==> src/rtl/stripe_32to2x8.sv <==
// Word-to-lane striper: serialises 32-bit (or 16-bit in half mode) words onto two
// byte lanes, low half first, with a shared half selector for the downstream demux.
module stripe_32to2x8 #(
    parameter int LANE_W = 8
) (
    input  logic                clk,
    input  logic                reset,
    input  logic [4*LANE_W-1:0] dataIn,
    input  logic                validIn,
    input  logic                mode16,
    output logic                readyOut,
    output logic [LANE_W-1:0]   dataOut0,
    output logic [LANE_W-1:0]   dataOut1,
    output logic                validOut0,
    output logic                validOut1,
    output logic                selector,
    output logic [7:0]          wordCount
);

    typedef enum logic [1:0] {
        IDLE    = 2'd0,
        LO_PEND = 2'd1,
        LAST    = 2'd2
    } state_t;

    state_t              state;
    state_t              state_next;
    logic [2*LANE_W-1:0] hold;
    logic [2*LANE_W-1:0] hold_next;
    logic [LANE_W-1:0]   data0_next;
    logic [LANE_W-1:0]   data1_next;
    logic                valid_q;
    logic                valid_next;
    logic                sel_next;
    logic [7:0]          count_next;
    logic                accept;

    // Only the cycle that shows a low half with its high half still held refuses input,
    // so 32-bit words stream at one per two cycles and half-mode words at one per cycle.
    assign readyOut = (state != LO_PEND);
    assign accept   = validIn & readyOut;

    always_comb begin
        // NOTE: every output of this block gets a default first, so no path infers a latch.
        state_next = IDLE;
        hold_next  = hold;
        data0_next = '0;
        data1_next = '0;
        valid_next = 1'b0;
        sel_next   = 1'b0;
        count_next = wordCount;

        if (accept) begin
            data0_next = dataIn[LANE_W-1:0];
            data1_next = dataIn[2*LANE_W-1:LANE_W];
            valid_next = 1'b1;
            hold_next  = dataIn[4*LANE_W-1:2*LANE_W];
            count_next = wordCount + 8'd1;
            state_next = mode16 ? LAST : LO_PEND;
        end else if (state == LO_PEND) begin
            data0_next = hold[LANE_W-1:0];
            data1_next = hold[2*LANE_W-1:LANE_W];
            valid_next = 1'b1;
            sel_next   = 1'b1;
            state_next = LAST;
        end
    end

    always_ff @(posedge clk or negedge reset) begin
        if (!reset) begin
            state     <= IDLE;
            hold      <= '0;
            dataOut0  <= '0;
            dataOut1  <= '0;
            valid_q   <= 1'b0;
            selector  <= 1'b0;
            wordCount <= '0;
        end else begin
            // NOTE: sequential state uses non-blocking assignments so all registers update together.
            state     <= state_next;
            hold      <= hold_next;
            dataOut0  <= data0_next;
            dataOut1  <= data1_next;
            valid_q   <= valid_next;
            selector  <= sel_next;
            wordCount <= count_next;
        end
    end

    // Both lanes always carry the same half, so one register drives both valids.
    assign validOut0 = valid_q;
    assign validOut1 = valid_q;

endmodule
==> config.mk <==
export PLATFORM = ihp-sg13g2
export DESIGN_NAME = stripe_32to2x8
export DESIGN_NICKNAME = d
export VERILOG_FILES = /design/src/rtl/stripe_32to2x8.sv
export SDC_FILE = /design/constraint.sdc
export NUM_CORES = 1
export LEC_CHECK = 0
export BUFFER_PORTS_ARGS = -buffer_cell sg13g2_buf_4
export CORE_ASPECT_RATIO = 1.1
export CORE_MARGIN = 20
export CORE_UTILIZATION = 35
export DETAILED_ROUTE_END_ITERATION = 12
export SLEW_MARGIN = 10
export SYNTH_ARGS = -nofsm -noshare
export SYNTH_HDL_FRONTEND = slang
export SYNTH_SLANG_ARGS = --single-unit
export TNS_END_PERCENT = 20
==> constraint.sdc <==
create_clock -name clk -period 0.95 [get_ports clk]
set_input_delay 0.1425 -clock clk [delete_from_list [all_inputs] [get_ports clk]]
set_output_delay 0.1425 -clock clk [all_outputs]
set_load 0.02 [all_outputs]
* Word-level counts from Yosys, hierarchy flattened *
Index checks and enable logic that the tools add are counted.

storage, ports and cells
  register bits = 44
  bits of input ports = 36
  output and inout port bits = 28
  logic and storage cells = 21

cells by class
  add/sub/neg operators = 1
  equal/unequal tests = 2
  mux-type cells = 10
  bitwise gates (word level) = 1

operator list
  kind                                            number
  2-to-1 mux 8 bit                                4
  adder 8 x 1 -> 8 bit (second input constant)    1
  2-to-1 mux 2 bit                                3
  2-to-1 mux 1 bit                                3
  == test 2 x 1 -> 1 bit (second input constant)  1
  != test 2 x 1 -> 1 bit (second input constant)  1
  AND 1 bit                                       1

* Longest topological paths before layout *
Gate-level depths: netlist (run 1).

  word-level depth = 3
  mapped depth = 5
  mapped depth without buffers = 4

* Least setup slack after synthesis (run 1) *
OpenSTA, ideal clock, no wires.

  path type = register -> register
  start = register state[1]
  end = register hold[10]
  setup time = 0.122 ns
  data arrival time = 0.743 ns
  slack = 0.085 ns
  cell stages (with the launch flop) = 6
  path buffers = 2
  path through = dfrbpq_1 > nand2b_2 > nand2_2 > buf_8 > buf_16 > mux2_1

on the way
  cells in the longest elaborated chain, start to end = 2

ends and longest elaborated chain
  what                      RTL line  RTL
  start: declaration        26        state_t state;
  start signal: assignment  80        state <= state_next;
  != test 2 x 1 -> 1 bit    40        assign readyOut = (state != LO_PEND);
  via readyOut              11        output logic readyOut,
  AND 1 bit                 41        assign accept = validIn & readyOut;
  end signal: assignment    81        hold <= hold_next;
  end: declaration          28        logic [2*LANE_W-1:0] hold;

The timed path passes the listed nets, and every way through them passes these cells.
A chain may end at the register's enable or synchronous reset.

* Worst setup path after layout (run 1) *
  start = register state[1]
  end = register hold[12]

on the way
  cells in the longest elaborated chain, start to end = 2

ends and longest elaborated chain
  what                    RTL line
  != test 2 x 1 -> 1 bit  40
  AND 1 bit               41

No other way between the ends.

==> results of run 1 <==
-- kinds of logic after synthesis --
family | count (synthesis) | share of synthesized area
flops | 44 | 0.654
simple gates | 31 | 0.0875
buf+inv | 25 | 0.0853
compound gates | 17 | 0.0479
mux | 16 | 0.0903
xor+xnor | 8 | 0.0352
-- cell usage in the layout, fill, tap and decap left out --
| cell | n |
|---|---|
| sg13g2_nor4_2 | 2 |
| sg13g2_buf_2 | 4 |
| sg13g2_nand2_1 | 18 |
| sg13g2_nand2b_1 | 1 |
| sg13g2_dfrbpq_1 | 44 |
| sg13g2_nand2_2 | 1 |
| sg13g2_and3_1 | 1 |
| sg13g2_nand3_1 | 2 |
| sg13g2_buf_8 | 1 |
| sg13g2_nand2b_2 | 1 |
| sg13g2_inv_4 | 1 |
| sg13g2_mux2_1 | 12 |
| sg13g2_inv_1 | 21 |
| sg13g2_nand4_1 | 3 |
| sg13g2_a21o_1 | 1 |
| sg13g2_mux2_2 | 4 |
| sg13g2_buf_4 | 73 |
| sg13g2_nor2_1 | 1 |
| sg13g2_xor2_1 | 2 |
| sg13g2_o21ai_1 | 16 |
| sg13g2_nor3_1 | 1 |
| sg13g2_buf_1 | 14 |
| sg13g2_xnor2_1 | 6 |
-- sequential cells by signal, summed over array words and instances (netlist names) --
register   flops
selector       1
hold          16
dataOut1       8
validOut0      1
wordCount      8
dataOut0       8
state          2
-- cell type report --
class | count | area (µm²) | area share
multi-input combinational | 72 | 860 | 0.197
inverter | 18 | 103 | 0.0237
sequential | 44 | 2160 | 0.494
clock inverter | 4 | 21.8 | 0.00499
clock buffer | 9 | 131 | 0.0300
timing repair buffer | 83 | 1090 | 0.250
-- metal layers --
metal | routed length [µm] | vias up | GRT usage
Metal3 | 2370 | 0 | 0.0684
Metal5 | 0 | - | 0
Metal2 | 3350 | 446 | 0.120
Metal1 | - | 670 | -
Metal4 | 0 | 0 | 0
-- critical path, stage by stage, from the launching register on --
cell and delay (ps):
sg13g2_dfrbpq_1 170, sg13g2_nand2b_2 130, sg13g2_nand2_2 90, sg13g2_buf_8 100, sg13g2_buf_1 100, sg13g2_mux2_1 170
-- power groups by stage --
stage | Sequential [mW] | Combinational (mW) | Clock, mW
finish | 3.00 | 0.818 | 0.748
detailed placement | 3.03 | 0.833 | 0
CTS | 3.00 | 0.836 | 0.788
global route | 3.03 | 0.888 | 0.846
global placement | 3.03 | 0.822 | 0
floorplan | 3.13 | 0.289 | 0
-- through the flow --
stage          area [µm²]   util  power [mW]  instances  worst slack [ps]
3_3_place_gp         4200  0.464        3.85        217              68.2
6_report             4360  0.482        4.56        230              69.3
4_1_cts              4350  0.481        4.63        230              27.3
2_1_floorplan        3300      -        3.42        141              85.3
3_5_place_dp         4200  0.464        3.86        217              45.6
5_1_grt              4360  0.482        4.76        230              15.1
-- final timing paths --
check                              start           end  slack [ps]  cells past startpoint
max in group asynchronous          reset     validOut0         560                      2
worst max register to register  state[1]      hold[12]          70                      5
min in group asynchronous          reset  wordCount[6]         220                      2
worst max-delay path            state[1]      hold[12]          70                      5
worst min register to register  hold[14]   dataOut1[6]         280                      2
worst min-delay path              mode16      state[0]          50                      2
-- timing repair --
item / 4_1_cts / 5_1_grt
gates resized for setup: 1 / 2
hold buffers: 0 / 0
setup endpoints to repair: 1 / 5
==> results.cfg, run 1 <==
[floorplanning]
dieWidth_um = 133
initial_utilization = 0.364
coreArea_um2 = 9060
die_height_um = 142
rows = 26
die-area_um2 = 18800
well_tap_count = 0
ios = 64

[setup_path]
critical_path_arrival_ps = 990
timing.critical_path.fanout_max = 7
crit_required_ps = 1060
worst_setup_path_category = reg2reg
critical_path.endpoint_type = flip-flop
timing.critical_path.from_type = flip-flop

[clock_tree]
number_of_buffers_created_by_cts = 9
h-tree-depth = 3
clkSlewWorstSetupHoldPaths_ps = 50
cts-root-buf = sg13g2_buf_4
total_setup_buffers_inserted_after_cts = 0
clkLatencyLatePin_ps = 230
tritoncts_num_sinks = 44
cts.path.max_buffers = 2
tritoncts_clock_tree = built

[power]
netSwitchingPower_mw = 0.881
power.leakage_nw = 326
comb_power_share = 0.179
seq_power_share = 0.657
power.clock.fraction = 0.164
cell_internal_pwr_mw = 3.68
vdd_drop_max_mv = 8.15
pwr_density_cell_nw_per_um2 = 1050
power_switching_share = 0.193

[logic_synthesis]
synthesis.instances = 141
yosysTopAreaCell = sg13g2_dfrbpq_1
synth_top_cell_area_share = 0.654
yosysUniqueCellTypes = 23
avgSynthCellArea_um2 = 23.4
synth_seq_area_share = 0.654
yosysMostFrequentCell = sg13g2_dfrbpq_1
postSynth.topFlopCell = sg13g2_dfrbpq_1
total_number_of_yosys_warnings = 1
post_synthesis_instance_area_um2 = 3300
ys_seq_elements = 44
synth.net_count = 177
yosys-top-cells-area = sg13g2_dfrbpq_1 (65%), sg13g2_mux2_1 (6.6%), sg13g2_o21ai_1 (4.4%)
post_synth_most_frequent_cells = sg13g2_dfrbpq_1 (44), sg13g2_nand2_1 (18), sg13g2_inv_1 (17)

[sta]
drv_slew = 0
fanout_violations = 0
fin_worst_hold_slack_ps = 48.7
rsz0062_at_grt = no
totalNegativeSetupSlack_ps = 0
hold_violation_total_from_the_final_report = 0
final_setup_skew_ps = 6.46
max_freq_mhz = 1140
final.min_clock_period_ps = 881
worst_slew_pin_slew_ps = 212
slew_headroom = 0.915
fin_crit_sh = 0.927
finalSetupViolCount = 0

[placed_design]
dp_hpwl_um = 4690
globalplace.congestion = 0.522
port_buffers = 63

[final_layout]
fill_cells = 518
insertedDiodeCount = 0
nets = 264
drive_gt1_frac = 0.378
post_synthesis_to_final_layout_area_growth_pct = 32.3

[route]
vias_per_cell = 4.85
first_iter_violations = 40
ant_nets = 0
drcViolationCount = 0
average_routed_wire_per_standard_cell_um = 24.9
wirelength_um = 5720
drt_pre_antenna_iters = 2
routed-via-count = 1116

[grt]
grt_overflow_total = 0
grt_first_pass_wirelength_um = 8720
pin_count_of_the_biggest_net_entering_global_routing = 9
first_global_vias = 1245
overall_track_demand_over_capacity_in_global_routing = 0.0454
number_of_antenna_violations_at_the_first_check_in_global_routing = 0

[outcome]
status = completed

[run]
maxCapViolCount = 0

[worst_hold_path]
hold_class = in2reg
Note: power is estimated with default switching activity, not from simulation.
==> run 2, diff against run 1 <==
==> constraint.sdc (replaced) <==
create_clock -name clk -period 0.95 [get_ports clk]
set_input_delay 0.0475 -clock clk [delete_from_list [all_inputs] [get_ports clk]]
set_output_delay 0.0475 -clock clk [all_outputs]
set_load 0.02 [all_outputs]
==> results.cfg, run 2 (same netlist as run 1, synthesis figures left out) <==
[outcome]
status = completed

[setup_path]
r2r_slack_ps = 70
worstReg2RegStart = state[1]
crit_required_ps = 1060
worstSetupStartpoint = state[1]
critical_path.endpoint_type = flip-flop
timing.critical_path.from_type = flip-flop
timing.critical_path.fanout_max = 8
worst_setup_path_category = reg2reg
critical_path_arrival_ps = 990

[floorplanning]
die_height_um = 142
well_tap_count = 0
dieWidth_um = 133
coreArea_um2 = 9060
rows = 26
die-area_um2 = 18800
initial_utilization = 0.364
ios = 64

[final_layout]
insertedDiodeCount = 0
final_common_cell = sg13g2_buf_4
fill_cells = 490
drive_gt1_frac = 0.362
final_design_area_no_fill_um2 = 4830
post_synthesis_to_final_layout_area_growth_pct = 46.5
nets = 291
largest_register_ffs = 16
mostFrequentLayoutCells = sg13g2_buf_4 (75), sg13g2_dfrbpq_1 (44), sg13g2_dlygate4sd3_1 (26), sg13g2_inv_1 (21), sg13g2_nand2_1 (18)
top_register = hold
final_util = 0.533

[placed_design]
placed_standard_cell_area_um2 = 4230
globalplace.congestion = 0.526
placement.setup.worst_slack_ps = 39.9
port_buffers = 63
dp_hpwl_um = 4790

[route]
drcViolationCount = 0
wirelength_um = 6150
ant_nets = 0
average_routed_wire_per_standard_cell_um = 23.9
vias_per_cell = 4.71
metal3_length_um = 2340
detailroute.wirelength.metal4_um = 7
metal2_length_um = 3800
first_iter_violations = 29
routed-via-count = 1210
drt_pre_antenna_iters = 4

[sta]
finalSetupViolCount = 0
fanout_violations = 0
drv_slew = 0
final_setup_skew_ps = 3.84
slew_headroom = 0.916
hold_violation_total_from_the_final_report = 0
max_freq_mhz = 1140
rsz0062_at_grt = no
fin_worst_hold_slack_ps = 4.84
final.min_clock_period_ps = 880
fin_crit_sh = 0.926
totalNegativeSetupSlack_ps = 0
worst_slew_pin_slew_ps = 210
setup_ws_ps = 70.1

[grt]
number_of_antenna_violations_at_the_first_check_in_global_routing = 0
overall_track_demand_over_capacity_in_global_routing = 0.0476
grt_first_pass_wirelength_um = 9380
first_global_vias = 1367
pin_count_of_the_biggest_net_entering_global_routing = 9
grt_overflow_total = 0

[power]
cell_internal_pwr_mw = 3.76
vdd_drop_max_mv = 6.86
comb_power_share = 0.196
pwr_density_cell_nw_per_um2 = 964
seq_power_share = 0.642
power.clock.fraction = 0.162
netSwitchingPower_mw = 0.897
power.leakage_nw = 307
power_switching_share = 0.193

[clock_tree]
number_of_buffers_created_by_cts = 9
clkSlewWorstSetupHoldPaths_ps = 40
cts-root-buf = sg13g2_buf_4
tritoncts_num_sinks = 44
tritoncts_clock_tree = built
h-tree-depth = 3
cts.path.max_buffers = 2
clkLatencyLatePin_ps = 230

[worst_hold_path]
hold_class = in2reg
worst_hold_startpoint = dataIn[7]

[run]
maxCapViolCount = 0
## run 2: cell types whose count changed in the layout (fill, tap and decap cells not counted)
cell | previous run | this run
sg13g2_buf_2 | 4 | 7
sg13g2_buf_8 | 1 | 2
sg13g2_dlygate4sd3_1 | 0 | 26
sg13g2_buf_1 | 14 | 9
sg13g2_buf_4 | 73 | 75
## run 2: final cells by class
class / instances / area, µm² / share of cell area
inverter: 18 / 103 / 0.0214
clock inverter: 4 / 21.8 / 0.00451
multi-input combinational: 72 / 860 / 0.178
clock buffer: 9 / 131 / 0.0270
timing repair buffer: 110 / 1560 / 0.323
sequential: 44 / 2160 / 0.446
## run 2: what timing repair did
| action | CTS | global route |
|---|---|---|
| endpoints found under the hold margin | 14 | 12 |
| hold buffers | 14 | 12 |
| setup buffers | 0 | 2 |
| resized for setup | 0 | 1 |
| setup endpoints to repair | 0 | 9 |
## run 2: final timing paths
| path | endpoint | cells after the start |
|---|---|---|
| min in group asynchronous | dataOut1[2] | 1 |
| max in group asynchronous | selector | 3 |
| worst min register to register | wordCount[7] | 1 |
| worst max-delay path | hold[9] | 5 |
| worst min-delay path | dataOut0[7] | 3 |
| worst max register to register | hold[9] | 5 |
## run 2: critical path, cell delays in order (launching register included)
cell,delay [ps]
sg13g2_dfrbpq_1,170
sg13g2_nand2b_2,130
sg13g2_nand2_2,80
sg13g2_buf_8,100
sg13g2_buf_2,120
sg13g2_mux2_1,170
## run 2: metal layers
layer / up-vias / GRT usage / share of wire
Metal1: 724 / - / -
Metal2: 482 / 0.133 / 0.62
Metal3: 4 / 0.0665 / 0.38
Metal4: 0 / 0 / 0.0011
Metal5: - / 0 / 0
## run 2: stage by stage
stage / instances / total power, mW
floorplan: 141 / 3.42
global placement: 216 / 3.86
detailed placement: 216 / 3.88
CTS: 243 / 4.67
global route: 257 / 4.86
finish: 257 / 4.66
## run 2: power groups by stage
stage / Clock [mW] / Sequential [mW] / Combinational, mW
2_1_floorplan: 0 / 3.13 / 0.289
3_3_place_gp: 0 / 3.02 / 0.849
5_1_grt: 0.860 / 3.01 / 0.991
6_report: 0.752 / 2.99 / 0.913
4_1_cts: 0.779 / 2.99 / 0.896
3_5_place_dp: 0 / 3.02 / 0.856
==> run 3, diff against run 2 <==
--- a/config.mk
+++ b/config.mk
@@ -6,10 +6,13 @@
 export NUM_CORES = 1
 export LEC_CHECK = 0
 export BUFFER_PORTS_ARGS = -buffer_cell sg13g2_buf_4
+export CELL_PAD_IN_SITES_DETAIL_PLACEMENT = 1
+export CELL_PAD_IN_SITES_GLOBAL_PLACEMENT = 1
 export CORE_ASPECT_RATIO = 1.1
 export CORE_MARGIN = 20
 export CORE_UTILIZATION = 35
 export DETAILED_ROUTE_END_ITERATION = 12
+export PLACE_DENSITY_LB_ADDON = 0.1
 export SLEW_MARGIN = 10
 export SYNTH_ARGS = -nofsm -noshare
 export SYNTH_HDL_FRONTEND = slang
==> results.cfg, run 3 (same netlist as run 1, synthesis figures left out) <==
[route]
metal3_length_um = 2920
average_routed_wire_per_standard_cell_um = 27.5
routed-via-count = 1320
wirelength_um = 6870
detailroute.wirelength.metal4_um = 21
first_iter_violations = 42
drcViolationCount = 0
drt_pre_antenna_iters = 4
ant_nets = 0
vias_per_cell = 5.28
metal2_length_um = 3930

[setup_path]
timing.critical_path.fanout_max = 8
critical_path_arrival_ps = 950
worst_setup_path_category = reg2reg
crit_required_ps = 1060
worst_path_max_delay_cell = sg13g2_mux2_1
crit_family = simple AND/OR/NAND/NOR gates
timing.critical_path.buf_inv = 1
critical_path.endpoint_type = flip-flop
timing.critical_path.from_type = flip-flop
cpPeakStageDelay_ps = 180
path_cells = nand2b_2 > nand2_2 > buf_2 > mux2_1

[clock_tree]
tritoncts_num_sinks = 44
cts-root-buf = sg13g2_buf_4
number_of_buffers_created_by_cts = 9
tritoncts_clock_tree = built
clkLatencyLatePin_ps = 220
clkSlewWorstSetupHoldPaths_ps = 50
total_setup_buffers_inserted_after_cts = 0
h-tree-depth = 3
cts.path.max_buffers = 2

[placed_design]
port_buffers = 63
dp_hpwl_um = 5570
globalplace.congestion = 0.558
placement.setup.worst_slack_ps = 43.5

[sta]
fin_crit_sh = 0.890
totalNegativeSetupSlack_ps = 0
rsz0062_at_grt = no
final.min_clock_period_ps = 846
hold_violation_total_from_the_final_report = 0
final_setup_skew_ps = 3.71
slew_headroom = 0.909
drv_slew = 0
finalSetupViolCount = 0
fanout_violations = 0
setup_ws_ps = 104
worst_slew_pin_slew_ps = 229
max_freq_mhz = 1180

[floorplanning]
dieWidth_um = 133
die-area_um2 = 18800
rows = 26
ios = 64
well_tap_count = 0
coreArea_um2 = 9060
initial_utilization = 0.364
die_height_um = 142

[grt]
grt_first_pass_wirelength_um = 10500
pin_count_of_the_biggest_net_entering_global_routing = 9
number_of_antenna_violations_at_the_first_check_in_global_routing = 0
grt_overflow_total = 0
overall_track_demand_over_capacity_in_global_routing = 0.0526
first_global_vias = 1497

[power]
seq_power_share = 0.640
netSwitchingPower_mw = 0.933
comb_power_share = 0.195
vdd_drop_max_mv = 5.72
power.clock.fraction = 0.164
pwr_density_cell_nw_per_um2 = 1000
cell_internal_pwr_mw = 3.73
power_switching_share = 0.200
power.leakage_nw = 294

[final_layout]
nets = 284
largest_register_ffs = 16
final_common_cell = sg13g2_buf_4
drive_gt1_frac = 0.348
insertedDiodeCount = 0
post_synthesis_to_final_layout_area_growth_pct = 41.2
mostFrequentLayoutCells = sg13g2_buf_4 (73), sg13g2_dfrbpq_1 (44), sg13g2_inv_1 (21), sg13g2_nand2_1 (18), sg13g2_dlygate4sd3_1 (18)
top_register = hold
final_util = 0.514

[worst_hold_path]
hold_class = in2reg

[outcome]
status = completed

[run]
maxCapViolCount = 0
## run 3: changes by cell type in the layout (fill, tap and decap cells not counted)
cell                  delta
sg13g2_dlygate4sd3_1     -8
sg13g2_buf_2             -2
sg13g2_buf_8             -2
sg13g2_buf_4             -2
sg13g2_buf_1             +7
## run 3: power by group through the flow
stage	sequential (mW)	combinational, mW	clock [mW]
2_1_floorplan	3.13	0.289	0
3_3_place_gp	3.01	0.848	0
3_5_place_dp	3.02	0.883	0
4_1_cts	2.99	0.917	0.793
5_1_grt	3.01	0.985	0.857
6_report	2.98	0.911	0.766
## run 3: path summary, 6_finish.rpt
check | depth (start not counted) | from | slack, ps | endpoint
min reg2reg | 1 | wordCount[7] | 280 | wordCount[7]
max in group asynchronous | 3 | reset | 600 | dataOut0[3]
max | 4 | state[1] | 100 | hold[14]
min in group asynchronous | 1 | reset | 40 | dataOut1[5]
min | 3 | dataIn[14] | 10 | dataOut1[6]
max reg2reg | 4 | state[1] | 100 | hold[14]
## run 3: worst min-delay path, delay by kind of cell
kind,cells,cell delay [ps]
buf+inv,2,90
compound gates,1,60
## run 3: per-layer routing
layer   part of all wire  global-route usage
Metal3              0.42              0.0784
Metal4            0.0031                   0
Metal2              0.57               0.141
Metal5                 0                   0
## run 3: layout make-up
class / instances / area, µm²
clock buffer: 9 / 131
inverter: 18 / 103
timing repair buffer: 103 / 1380
sequential: 44 / 2160
clock inverter: 4 / 21.8
fill: 563 / 4400
multi-input combinational: 72 / 860
## run 3: through the flow
stage | hold slack, ps | std cells | cell area [µm²] | power, mW
5_1_grt | 0.790 | 250 | 4660 | 4.85
4_1_cts | 1.01 | 244 | 4560 | 4.70
2_1_floorplan | 103 | 141 | 3300 | 3.42
3_3_place_gp | 188 | 219 | 4210 | 3.86
3_5_place_dp | 190 | 219 | 4210 | 3.90
6_report | 11.8 | 250 | 4660 | 4.66
## run 3: timing repair
item | CTS | global route
gates resized for setup | 0 | 1
endpoints found under the setup margin | 0 | 3
hold endpoints to repair | 12 | 6
hold buffers | 12 | 6
